`config.mk`:
```
export PLATFORM = asap7
export DESIGN_NAME = hazard_ctrl_flat
export DESIGN_NICKNAME = d
export VERILOG_FILES = /design/src/rtl/hazard_ctrl_if.sv /design/src/rtl/hazard_ctrl.sv /design/src/flat_wrapper.sv
export SDC_FILE = /design/constraint.sdc
export NUM_CORES = 1
export LEC_CHECK = 0
export ABC_CLOCK_PERIOD_IN_PS = 250
export BUFFER_PORTS_ARGS = -buffer_cell BUFx2_ASAP7_75t_R
export CELL_PAD_IN_SITES_DETAIL_PLACEMENT = 0
export CELL_PAD_IN_SITES_GLOBAL_PLACEMENT = 2
export CORE_ASPECT_RATIO = 1.75
export CORE_MARGIN = 1
export CORE_UTILIZATION = 30
export CORNER = BC
export CTS_CLUSTER_SIZE = 20
export DETAILED_ROUTE_END_ITERATION = 10
export PLACE_DENSITY_LB_ADDON = 0.3
export REMOVE_ABC_BUFFERS = 1
export SLEW_MARGIN = 0
export SYNTH_ARGS = -nofsm -noshare
export SYNTH_HDL_FRONTEND = slang
export SYNTH_SLANG_ARGS = --single-unit
```
`constraint.sdc`:
```
# times in ps, capacitances in fF
create_clock -name i_clk -period 250 [get_ports i_clk]
set_input_delay 50 -clock i_clk [delete_from_list [all_inputs] [get_ports i_clk]]
set_output_delay 50 -clock i_clk [all_outputs]
set_load 3 [all_outputs]
```
`src/rtl/hazard_ctrl_if.sv`:
```
// Hazard/sequencer signal bundle between the pipeline datapath and hazard_ctrl.
// master = pipeline side (drives hazard inputs), slave = hazard_ctrl.
interface hazard_ctrl_if;
  logic [4:0] i_rs1_addr_id;
  logic [4:0] i_rs2_addr_id;
  logic       i_rs1_use_id;
  logic       i_rs2_use_id;
  logic [4:0] i_rd_addr_ex;
  logic       i_rd_wr_en_ex;
  logic       i_is_load_ex;
  logic       i_br_taken_ex;
  logic       i_dmem_busy;
  logic       i_trap_mem;
  logic       i_mret_mem;
  logic       o_stall_if;
  logic       o_stall_id;
  logic       o_stall_ex;
  logic       o_stall_mem;
  logic       o_flush_id;
  logic       o_flush_ex;
  logic       o_flush_mem;
  logic       o_flush_wb;
  logic [1:0] o_pc_src;
  logic       o_bus_err;

  modport master (
    output i_rs1_addr_id, i_rs2_addr_id, i_rs1_use_id, i_rs2_use_id,
           i_rd_addr_ex, i_rd_wr_en_ex, i_is_load_ex, i_br_taken_ex,
           i_dmem_busy, i_trap_mem, i_mret_mem,
    input  o_stall_if, o_stall_id, o_stall_ex, o_stall_mem,
           o_flush_id, o_flush_ex, o_flush_mem, o_flush_wb,
           o_pc_src, o_bus_err
  );

  modport slave (
    input  i_rs1_addr_id, i_rs2_addr_id, i_rs1_use_id, i_rs2_use_id,
           i_rd_addr_ex, i_rd_wr_en_ex, i_is_load_ex, i_br_taken_ex,
           i_dmem_busy, i_trap_mem, i_mret_mem,
    output o_stall_if, o_stall_id, o_stall_ex, o_stall_mem,
           o_flush_id, o_flush_ex, o_flush_mem, o_flush_wb,
           o_pc_src, o_bus_err
  );
endinterface

```
`src/rtl/hazard_ctrl.sv`:
```
// 5-stage pipeline sequencer: load-use stall, dmem freeze with watchdog, branch/trap redirect, drain.
// Optional HAZARD_PERF_CNT_EN adds or_stall_cnt / or_flush_cnt performance counters.
module hazard_ctrl #(
  parameter int unsigned DRAIN_CYC   = 2,
  parameter int unsigned MEM_TIMEOUT = 255
) (
  input  logic          i_clk,
  input  logic          i_rst_n,
  hazard_ctrl_if.slave  hz
`ifdef HAZARD_PERF_CNT_EN
  ,
  output logic [31:0]   or_stall_cnt,
  output logic [31:0]   or_flush_cnt
`endif
);

  localparam int unsigned WCNT_W = (MEM_TIMEOUT > 1) ? $clog2(MEM_TIMEOUT) : 1;
  localparam logic [WCNT_W-1:0] WCNT_LAST = WCNT_W'((MEM_TIMEOUT == 0) ? 0 : MEM_TIMEOUT - 1);
  localparam logic [3:0] DRAIN_INIT = 4'(DRAIN_CYC);

  typedef enum logic [1:0] {S_INIT, S_RUN, S_MEMWAIT, S_DRAIN} state_t;

  state_t            state, state_nx;
  logic [3:0]        cnt, cnt_nx;
  logic [WCNT_W-1:0] wcnt, wcnt_nx;

  logic       stall_if, stall_id, stall_ex, stall_mem;
  logic       flush_id, flush_ex, flush_mem, flush_wb;
  logic [1:0] pc_src;
  logic       bus_err;
  logic       load_use, timeout;

  assign load_use = hz.i_is_load_ex && hz.i_rd_wr_en_ex && (hz.i_rd_addr_ex != '0) &&
                    ((hz.i_rs1_use_id && (hz.i_rs1_addr_id == hz.i_rd_addr_ex)) ||
                     (hz.i_rs2_use_id && (hz.i_rs2_addr_id == hz.i_rd_addr_ex)));

  assign timeout = (MEM_TIMEOUT != 0) && hz.i_dmem_busy && (wcnt == WCNT_LAST);

  always_comb begin
    state_nx  = state;
    cnt_nx    = cnt;
    wcnt_nx   = wcnt;
    stall_if  = 1'b0;
    stall_id  = 1'b0;
    stall_ex  = 1'b0;
    stall_mem = 1'b0;
    flush_id  = 1'b0;
    flush_ex  = 1'b0;
    flush_mem = 1'b0;
    flush_wb  = 1'b0;
    pc_src    = 2'b00;
    bus_err   = 1'b0;
    unique case (state)
      S_INIT: begin
        flush_id  = 1'b1;
        flush_ex  = 1'b1;
        flush_mem = 1'b1;
        flush_wb  = 1'b1;
        state_nx  = S_RUN;
      end
      S_DRAIN: begin
        // Pipe holds only bubbles here, so every request input is ignored.
        stall_if = 1'b1;
        flush_id = 1'b1;
        cnt_nx   = cnt - 4'd1;
        if (cnt <= 4'd1) state_nx = S_RUN;
      end
      default: begin
        // RUN and MEMWAIT decode identically; MEMWAIT only labels an ongoing freeze.
        if (hz.i_trap_mem || hz.i_mret_mem || timeout) begin
          flush_id  = 1'b1;
          flush_ex  = 1'b1;
          flush_mem = 1'b1;
          pc_src    = (hz.i_trap_mem || !hz.i_mret_mem) ? 2'b10 : 2'b11;
          bus_err   = !(hz.i_trap_mem || hz.i_mret_mem);
          state_nx  = S_DRAIN;
          cnt_nx    = DRAIN_INIT;
          wcnt_nx   = '0;
        end else if (hz.i_dmem_busy) begin
          stall_if  = 1'b1;
          stall_id  = 1'b1;
          stall_ex  = 1'b1;
          stall_mem = 1'b1;
          flush_wb  = 1'b1;
          state_nx  = S_MEMWAIT;
          wcnt_nx   = (wcnt == '1) ? wcnt : wcnt + 1'b1;
        end else begin
          state_nx = S_RUN;
          wcnt_nx  = '0;
          if (hz.i_br_taken_ex) begin
            flush_id = 1'b1;
            flush_ex = 1'b1;
            pc_src   = 2'b01;
          end else if (load_use) begin
            stall_if = 1'b1;
            stall_id = 1'b1;
            flush_ex = 1'b1;
          end
        end
      end
    endcase
  end

  always_ff @(posedge i_clk or negedge i_rst_n) begin
    if (!i_rst_n) begin
      state <= S_INIT;
      cnt   <= '0;
      wcnt  <= '0;
    end else begin
      state <= state_nx;
      cnt   <= cnt_nx;
      wcnt  <= wcnt_nx;
    end
  end

  assign hz.o_stall_if  = stall_if;
  assign hz.o_stall_id  = stall_id;
  assign hz.o_stall_ex  = stall_ex;
  assign hz.o_stall_mem = stall_mem;
  assign hz.o_flush_id  = flush_id;
  assign hz.o_flush_ex  = flush_ex;
  assign hz.o_flush_mem = flush_mem;
  assign hz.o_flush_wb  = flush_wb;
  assign hz.o_pc_src    = pc_src;
  assign hz.o_bus_err   = bus_err;

`ifdef HAZARD_PERF_CNT_EN
  always_ff @(posedge i_clk or negedge i_rst_n) begin
    if (!i_rst_n) begin
      or_stall_cnt <= '0;
      or_flush_cnt <= '0;
    end else begin
      if (stall_if || stall_id || stall_ex || stall_mem) or_stall_cnt <= or_stall_cnt + 32'd1;
      if (pc_src != 2'b00) or_flush_cnt <= or_flush_cnt + 32'd1;
    end
  end
`endif

endmodule

```
`src/flat_wrapper.sv`:
```
// flat-port wrapper written by rule: the top's interface ports become plain ports
module hazard_ctrl_flat 
#(
  parameter int unsigned DRAIN_CYC   = 2,
  parameter int unsigned MEM_TIMEOUT = 255
)
  (i_clk, i_rst_n, hz_i_rs1_addr_id, hz_i_rs2_addr_id, hz_i_rs1_use_id, hz_i_rs2_use_id, hz_i_rd_addr_ex, hz_i_rd_wr_en_ex, hz_i_is_load_ex, hz_i_br_taken_ex, hz_i_dmem_busy, hz_i_trap_mem, hz_i_mret_mem, hz_o_stall_if, hz_o_stall_id, hz_o_stall_ex, hz_o_stall_mem, hz_o_flush_id, hz_o_flush_ex, hz_o_flush_mem, hz_o_flush_wb, hz_o_pc_src, hz_o_bus_err);
  hazard_ctrl_if hz_i ();
  input  logic i_clk;
  input  logic i_rst_n;
  input wire logic [$bits(hz_i.i_rs1_addr_id)-1:0] hz_i_rs1_addr_id;
  input wire logic [$bits(hz_i.i_rs2_addr_id)-1:0] hz_i_rs2_addr_id;
  input wire logic [$bits(hz_i.i_rs1_use_id)-1:0] hz_i_rs1_use_id;
  input wire logic [$bits(hz_i.i_rs2_use_id)-1:0] hz_i_rs2_use_id;
  input wire logic [$bits(hz_i.i_rd_addr_ex)-1:0] hz_i_rd_addr_ex;
  input wire logic [$bits(hz_i.i_rd_wr_en_ex)-1:0] hz_i_rd_wr_en_ex;
  input wire logic [$bits(hz_i.i_is_load_ex)-1:0] hz_i_is_load_ex;
  input wire logic [$bits(hz_i.i_br_taken_ex)-1:0] hz_i_br_taken_ex;
  input wire logic [$bits(hz_i.i_dmem_busy)-1:0] hz_i_dmem_busy;
  input wire logic [$bits(hz_i.i_trap_mem)-1:0] hz_i_trap_mem;
  input wire logic [$bits(hz_i.i_mret_mem)-1:0] hz_i_mret_mem;
  output wire logic [$bits(hz_i.o_stall_if)-1:0] hz_o_stall_if;
  output wire logic [$bits(hz_i.o_stall_id)-1:0] hz_o_stall_id;
  output wire logic [$bits(hz_i.o_stall_ex)-1:0] hz_o_stall_ex;
  output wire logic [$bits(hz_i.o_stall_mem)-1:0] hz_o_stall_mem;
  output wire logic [$bits(hz_i.o_flush_id)-1:0] hz_o_flush_id;
  output wire logic [$bits(hz_i.o_flush_ex)-1:0] hz_o_flush_ex;
  output wire logic [$bits(hz_i.o_flush_mem)-1:0] hz_o_flush_mem;
  output wire logic [$bits(hz_i.o_flush_wb)-1:0] hz_o_flush_wb;
  output wire logic [$bits(hz_i.o_pc_src)-1:0] hz_o_pc_src;
  output wire logic [$bits(hz_i.o_bus_err)-1:0] hz_o_bus_err;
  assign hz_i.i_rs1_addr_id = hz_i_rs1_addr_id;
  assign hz_i.i_rs2_addr_id = hz_i_rs2_addr_id;
  assign hz_i.i_rs1_use_id = hz_i_rs1_use_id;
  assign hz_i.i_rs2_use_id = hz_i_rs2_use_id;
  assign hz_i.i_rd_addr_ex = hz_i_rd_addr_ex;
  assign hz_i.i_rd_wr_en_ex = hz_i_rd_wr_en_ex;
  assign hz_i.i_is_load_ex = hz_i_is_load_ex;
  assign hz_i.i_br_taken_ex = hz_i_br_taken_ex;
  assign hz_i.i_dmem_busy = hz_i_dmem_busy;
  assign hz_i.i_trap_mem = hz_i_trap_mem;
  assign hz_i.i_mret_mem = hz_i_mret_mem;
  assign hz_o_stall_if = hz_i.o_stall_if;
  assign hz_o_stall_id = hz_i.o_stall_id;
  assign hz_o_stall_ex = hz_i.o_stall_ex;
  assign hz_o_stall_mem = hz_i.o_stall_mem;
  assign hz_o_flush_id = hz_i.o_flush_id;
  assign hz_o_flush_ex = hz_i.o_flush_ex;
  assign hz_o_flush_mem = hz_i.o_flush_mem;
  assign hz_o_flush_wb = hz_i.o_flush_wb;
  assign hz_o_pc_src = hz_i.o_pc_src;
  assign hz_o_bus_err = hz_i.o_bus_err;
  hazard_ctrl #(.DRAIN_CYC(DRAIN_CYC), .MEM_TIMEOUT(MEM_TIMEOUT)) u_core (.i_clk(i_clk), .i_rst_n(i_rst_n), .hz(hz_i));
endmodule
```
* After elaboration in Yosys (flattened, before gate mapping)
Cells that the tools add are included.
Word-level totals: flip-flop bits (word level) 14, input bits 25, memories 0, bits in latches 0, RAM bits 0, word-level logic and storage cells 69, bits in read-only memories 0
Operators by class: equal/unequal tests 7, order comparisons 1, bitwise operators 2, reduce and logical (&&, ||, !) cells 18, shifts and indexed selects 0, muxes and demuxes 36, add/sub/neg operators 2, $mul 0, divide/modulo/power cells 0
Operators by type and width (count):
- 8-bit 2-to-1 mux | 3
- 1-bit 2-to-1 mux | 20
- 8-bit == test, second input constant | 2
- 2-bit 2-to-1 mux | 6
- 5-bit == test | 2
- 8-bit by 1-bit adder with 8-bit output, second input constant | 1
- 1-bit case mux with 2 select lines | 4
- 4-bit case mux with 2 select lines | 1
- 1-bit logical AND | 6
- 5-bit nonzero test | 1
- 4-bit by 1-bit <= comparator with 1-bit output, second input constant | 1
- 1-bit logical OR | 4
- 4-bit 2-to-1 mux | 1
- 2-bit case mux with 2 select lines | 1
- 2-bit AND reduction | 2
- 4-bit by 1-bit subtractor with 4-bit output, second input constant | 1
- 3-bit by 2-bit inequality test with 1-bit output, second input constant | 1
- 2-bit == test, second input constant | 1
- 1-bit zero test | 2
- 2-bit zero test | 1
- 2-bit by 1-bit inequality test with 1-bit output, second input constant | 1
- 1-bit inverter | 2
- 2-bit nonzero test | 1
- 2-bit OR reduction | 1

* Logic depth before layout (Yosys ltp)
depth after elaboration 9, gate-level depth with buffers 8, gate-level depth less buffers 6

* Worst setup path before layout
No wires, ideal clock.
kind reg2out, start point reg u_core.wcnt[3], end point out hz_o_flush_wb, slack -12.6 ps, data arrival time 212.6 ps, buffers on the path 1, stages on the path, launching flop included 8, cells stage by stage DFFASRHQNx1 OR3x1 OR5x2 AND3x2 BUFx6f NAND2x2 INVx4 AO21x2
Between the ends: word-level cells in the longest chain between the ends 5
Ends and longest elaborated chain:
- start, declared | RTL line hazard_ctrl.sv:25 | logic [WCNT_W-1:0] wcnt, wcnt_nx;
- start signal, assigned | RTL line hazard_ctrl.sv:112 | wcnt <= wcnt_nx;
- 8-bit == test | RTL line hazard_ctrl.sv:37 | assign timeout = (MEM_TIMEOUT != 0) && hz.i_dmem_busy && (wcnt == WCNT_LAST);
- 1-bit logical AND | RTL line hazard_ctrl.sv:37
- 1-bit logical OR | RTL line hazard_ctrl.sv:70 | if (hz.i_trap_mem || hz.i_mret_mem || timeout) begin
- 1-bit 2-to-1 mux | RTL line hazard_ctrl.sv:70
- 1-bit case mux with 2 select lines | RTL line hazard_ctrl.sv:53 | unique case (state)
- end, declared | RTL line flat_wrapper.sv:29 | output wire logic [$bits(hz_i.o_flush_wb)-1:0] hz_o_flush_wb;
Every way passes these cells.

* Worst setup path after layout
start point reg u_core.wcnt[5], end point out hz_o_flush_ex
Between the ends: word-level cells in the longest chain between the ends 5
Ends and longest elaborated chain:
- 8-bit == test | RTL line hazard_ctrl.sv:37
- 1-bit logical AND | RTL line hazard_ctrl.sv:37
- 1-bit logical OR | RTL line hazard_ctrl.sv:70
- 1-bit 2-to-1 mux | RTL line hazard_ctrl.sv:70
- 1-bit case mux with 2 select lines | RTL line hazard_ctrl.sv:53
- end, declared | RTL line flat_wrapper.sv:27 | output wire logic [$bits(hz_i.o_flush_ex)-1:0] hz_o_flush_ex;
Every way passes these cells.

==> key figures <==
Outcome
  • Run status: finished with violations
  • Failing checks: negative setup slack

Setup path
  • Critical path's slowest cell: DFFASRHQNx1
  • Worst path bufs/invs: 1
  • Max incr delay on CP: 45 ps
  • CP startpoint kind: flip-flop
  • Crit Path Category: flip-flop to output port
  • Family with the most delay on the worst path: simple AND/OR/NAND/NOR gates
  • Worst EP required: 200 ps
  • Critical path cell sequence: OR3x1 > OR5x2 > AND2x4 > NAND2x2 > MAJx2 > AND3x1 > BUFx3
  • Crit path capture type: output port
  • Worst path arrival time: 225 ps
  • Worst Path Max Fanout: 4

Floorplan
  • Chip height: 11.8 um
  • I/O pins: 36
  • Die Area: 90.2 um^2
  • Core area: 54.1 um^2
  • Die W: 7.62 um
  • Row cnt: 36
  • Initial Utilization: 30.7%

GRT
  • First-pass GRT wire length: 607 um
  • Remaining Overflow, GRT: 0
  • Global-route usage over all layers: 5.27%
  • Largest net degree at the start of global routing: 15
  • Number of global-route vias before repair: 1412

Synthesis
  • Ys Warns: 1
  • Ys async rst share: 100%
  • Gate Count Post-Synth: 126
  • Syn avg cell area: 0.132 um^2
  • Synth Flop Type: DFFASRHQNx1
  • Yosys cell types: 38
  • Synthesized area: 16.6 um^2
  • Seq/Total Area, Yosys: 32.0%
  • FF+latch count, synth: 14

Layout
  • Seq. cell area: 5.31 um^2
  • Area growth syn-to-layout: 41.1%
  • Layout cell share with drive strength beyond 1: 52.4%
  • # diodes: 0
  • Filler cells: 315
  • Multi-input gate area: 10.0 um^2
  • Final Net Count: 215

STA
  • Worst Slack Setup Final: -25.4 ps
  • Clock Skews: 2.11 ps
  • Fmax: 3.63 GHz
  • Slew Limit Fails: 0
  • Setup_tns: -142 ps
  • Final Hold Viols: 0
  • Final critical-path required period: 275 ps
  • Endpoints failing setup: 10
  • Worst-margin pin slew: 46.3 ps
  • Period utilisation layout: 110%
  • Worst slew margin: 85.5%
  • Hold WS: 20.2 ps
  • Unrepaired setup endpoints after global routing: yes

Min path
  • Worst hold-check path type: input pin to asynchronous set/reset pin

Clocking
  • TritonCTS clock tree: done
  • Max clock buf depth: 2
  • Clk sink count: 14
  • Clock root cell: BUFx2
  • H-Tree Depth: 1
  • Clock latency on the worst-skew pair: 32 ps
  • Clock transition at path regs: 20 ps
  • Hold_buf cts: 0
  • Inserted Clock Buffers: 3

Drt
  • Post-route ant nets: 0
  • DR DRC count: 0
  • Detailed Route Iter0 Violations: 45
  • Via/cell ratio: 5.18
  • WL per Instance: 1.41 um
  • Post-Route WL: 367 um
  • DR vias: 1352
  • Initial DRT Pass Iterations: 2

Pwr
  • Worst VDD drop: 6.45 mV
  • Pleak: 13.7 nW
  • Power per cell area: 19500 nW/um^2

Place
  • Buffers on Ports: 35
  • Final RePlAce weighted congestion: 0.493
  • Detailed placement HPWL: 310 um

Run
  • Max Cap Viol: 0
[cell type report]
cell class                 instances  area share (%)
timing repair buffer              53            18.1
tap                               72            8.97
multi-input combinational         89            42.9
tie                               14            2.62
sequential                        14            22.7
inverter                          15            3.11
clock buffer                       4            1.68
[path summary, 6_finish.rpt]
kind | startpoint | end | slack (ps) | depth (start not counted)
hold reg to reg | u_core.cnt[3] | u_core.cnt[3] | 51 | 1
setup / recovery | u_core.wcnt[5] | hz_o_flush_ex | -25 | 7
setup reg to reg | u_core.wcnt[5] | u_core.wcnt[1] | 36 | 7
min in group i_clk | u_core.cnt[3] | u_core.cnt[3] | 51 | 1
max in group asynchronous | i_rst_n | u_core.wcnt[4] | 220 | 1
hold / removal | i_rst_n | u_core.cnt[0] | 20 | 1
[cells in the mapped netlist (all sizes together) (3+ instances only)]
library cell | count | area [um^2]
OR4 | 3 | 0.321
INV | 15 | 0.714
XNOR2 | 8 | 1.28
AO21 | 9 | 0.802
OR2 | 4 | 0.379
AND2 | 4 | 0.350
DFFASRHQN | 14 | 5.31
AND3 | 7 | 0.627
BUF | 7 | 0.612
NOR3 | 3 | 0.481
OAI21 | 7 | 0.816
OA21 | 9 | 0.919
OR3 | 10 | 0.875
NOR2 | 5 | 0.496
NAND2 | 4 | 0.408
MAJ | 3 | 0.394
[routing by layer]
metal / global-route usage, % / part of all wire, % / wire [um] / vias to the layer above
M4: 1.97 / 7.1 / 26 / 22
M3: 12.3 / 57 / 210 / 53
M7: 0 / 0 / 0 / -
M1: - / - / - / 549
M6: 0 / 0 / 0 / 0
M5: 2.74 / 5.4 / 20 / 0
M2: 8.46 / 30 / 109 / 728
[cells in the final DEF (no fill, tap or decap), types with 3 or more instances in the layout]
cell,Yosys,routed
OR3x1,10,10
DFFASRHQNx1,14,14
MAJx2,3,3
NOR3x1,3,3
AND3x1,6,6
TIEHIx1,1,14
BUFx3,2,20
OR2x2,3,3
OA21x2,9,9
XNOR2x2,8,8
BUFx2,4,35
NOR2x1,4,4
OAI21x1,7,7
INVx1,13,12
AO21x1,8,7
AND2x2,4,3
[metrics by stage]
stage / setup WS [ps] / power [mW] / area, um^2 / utilization (%) / std cells
6_report: -25.4 / 0.457 / 23.4 / 43.3 / 261
5_1_grt: -32.3 / 0.476 / 23.4 / 43.3 / 261
4_1_cts: -26.2 / 0.461 / 23.4 / 43.3 / 261
3_5_place_dp: 3.47 / 0.381 / 22.3 / 41.3 / 252
3_3_place_gp: 4.59 / 0.378 / 22.3 / 41.3 / 252
2_1_floorplan: -15.8 / 0.313 / 16.5 / - / 132
[worst register-to-register path, stage by stage (launching register included)]
cell and delay (ps):
DFFASRHQNx1 45, OR3x1 27, OR5x2 45, AND3x2 22, BUFx3 21, OA21x2 16, OR3x1 20, AND2x2 15
[report_power, final]
part | switching, mW | total, mW | internal [mW]
clock | 0.0297 | 0.0638 | 0.0341
sequential | 0.0215 | 0.122 | 0.100
combinational | 0.133 | 0.271 | 0.138
[state kept, by name (all words and copies together), names as in the netlist]
register / cells
u_core.state: 2
u_core.wcnt: 8
u_core.cnt: 4
[cells by family after synthesis]
| kind of cell | count (synthesis) | synth area share (%) |
|---|---|---|
| xor gates and xnor gates | 9 | 8.70 |
| buffers and inverters | 22 | 8.00 |
| DFF | 14 | 32.0 |
| other | 1 | 0.264 |
| AOI/OAI and AO/OA | 32 | 21.4 |
| adders and majority gates | 3 | 2.37 |
| and+or+nand+nor | 45 | 27.2 |
[what timing repair did]
item	4_1_cts	5_1_grt
setup endpoints to repair	10	10
pin swaps	7	0
setup buffers	5	0
resized for setup	8	0
Power figures use the tool's default switching activity.
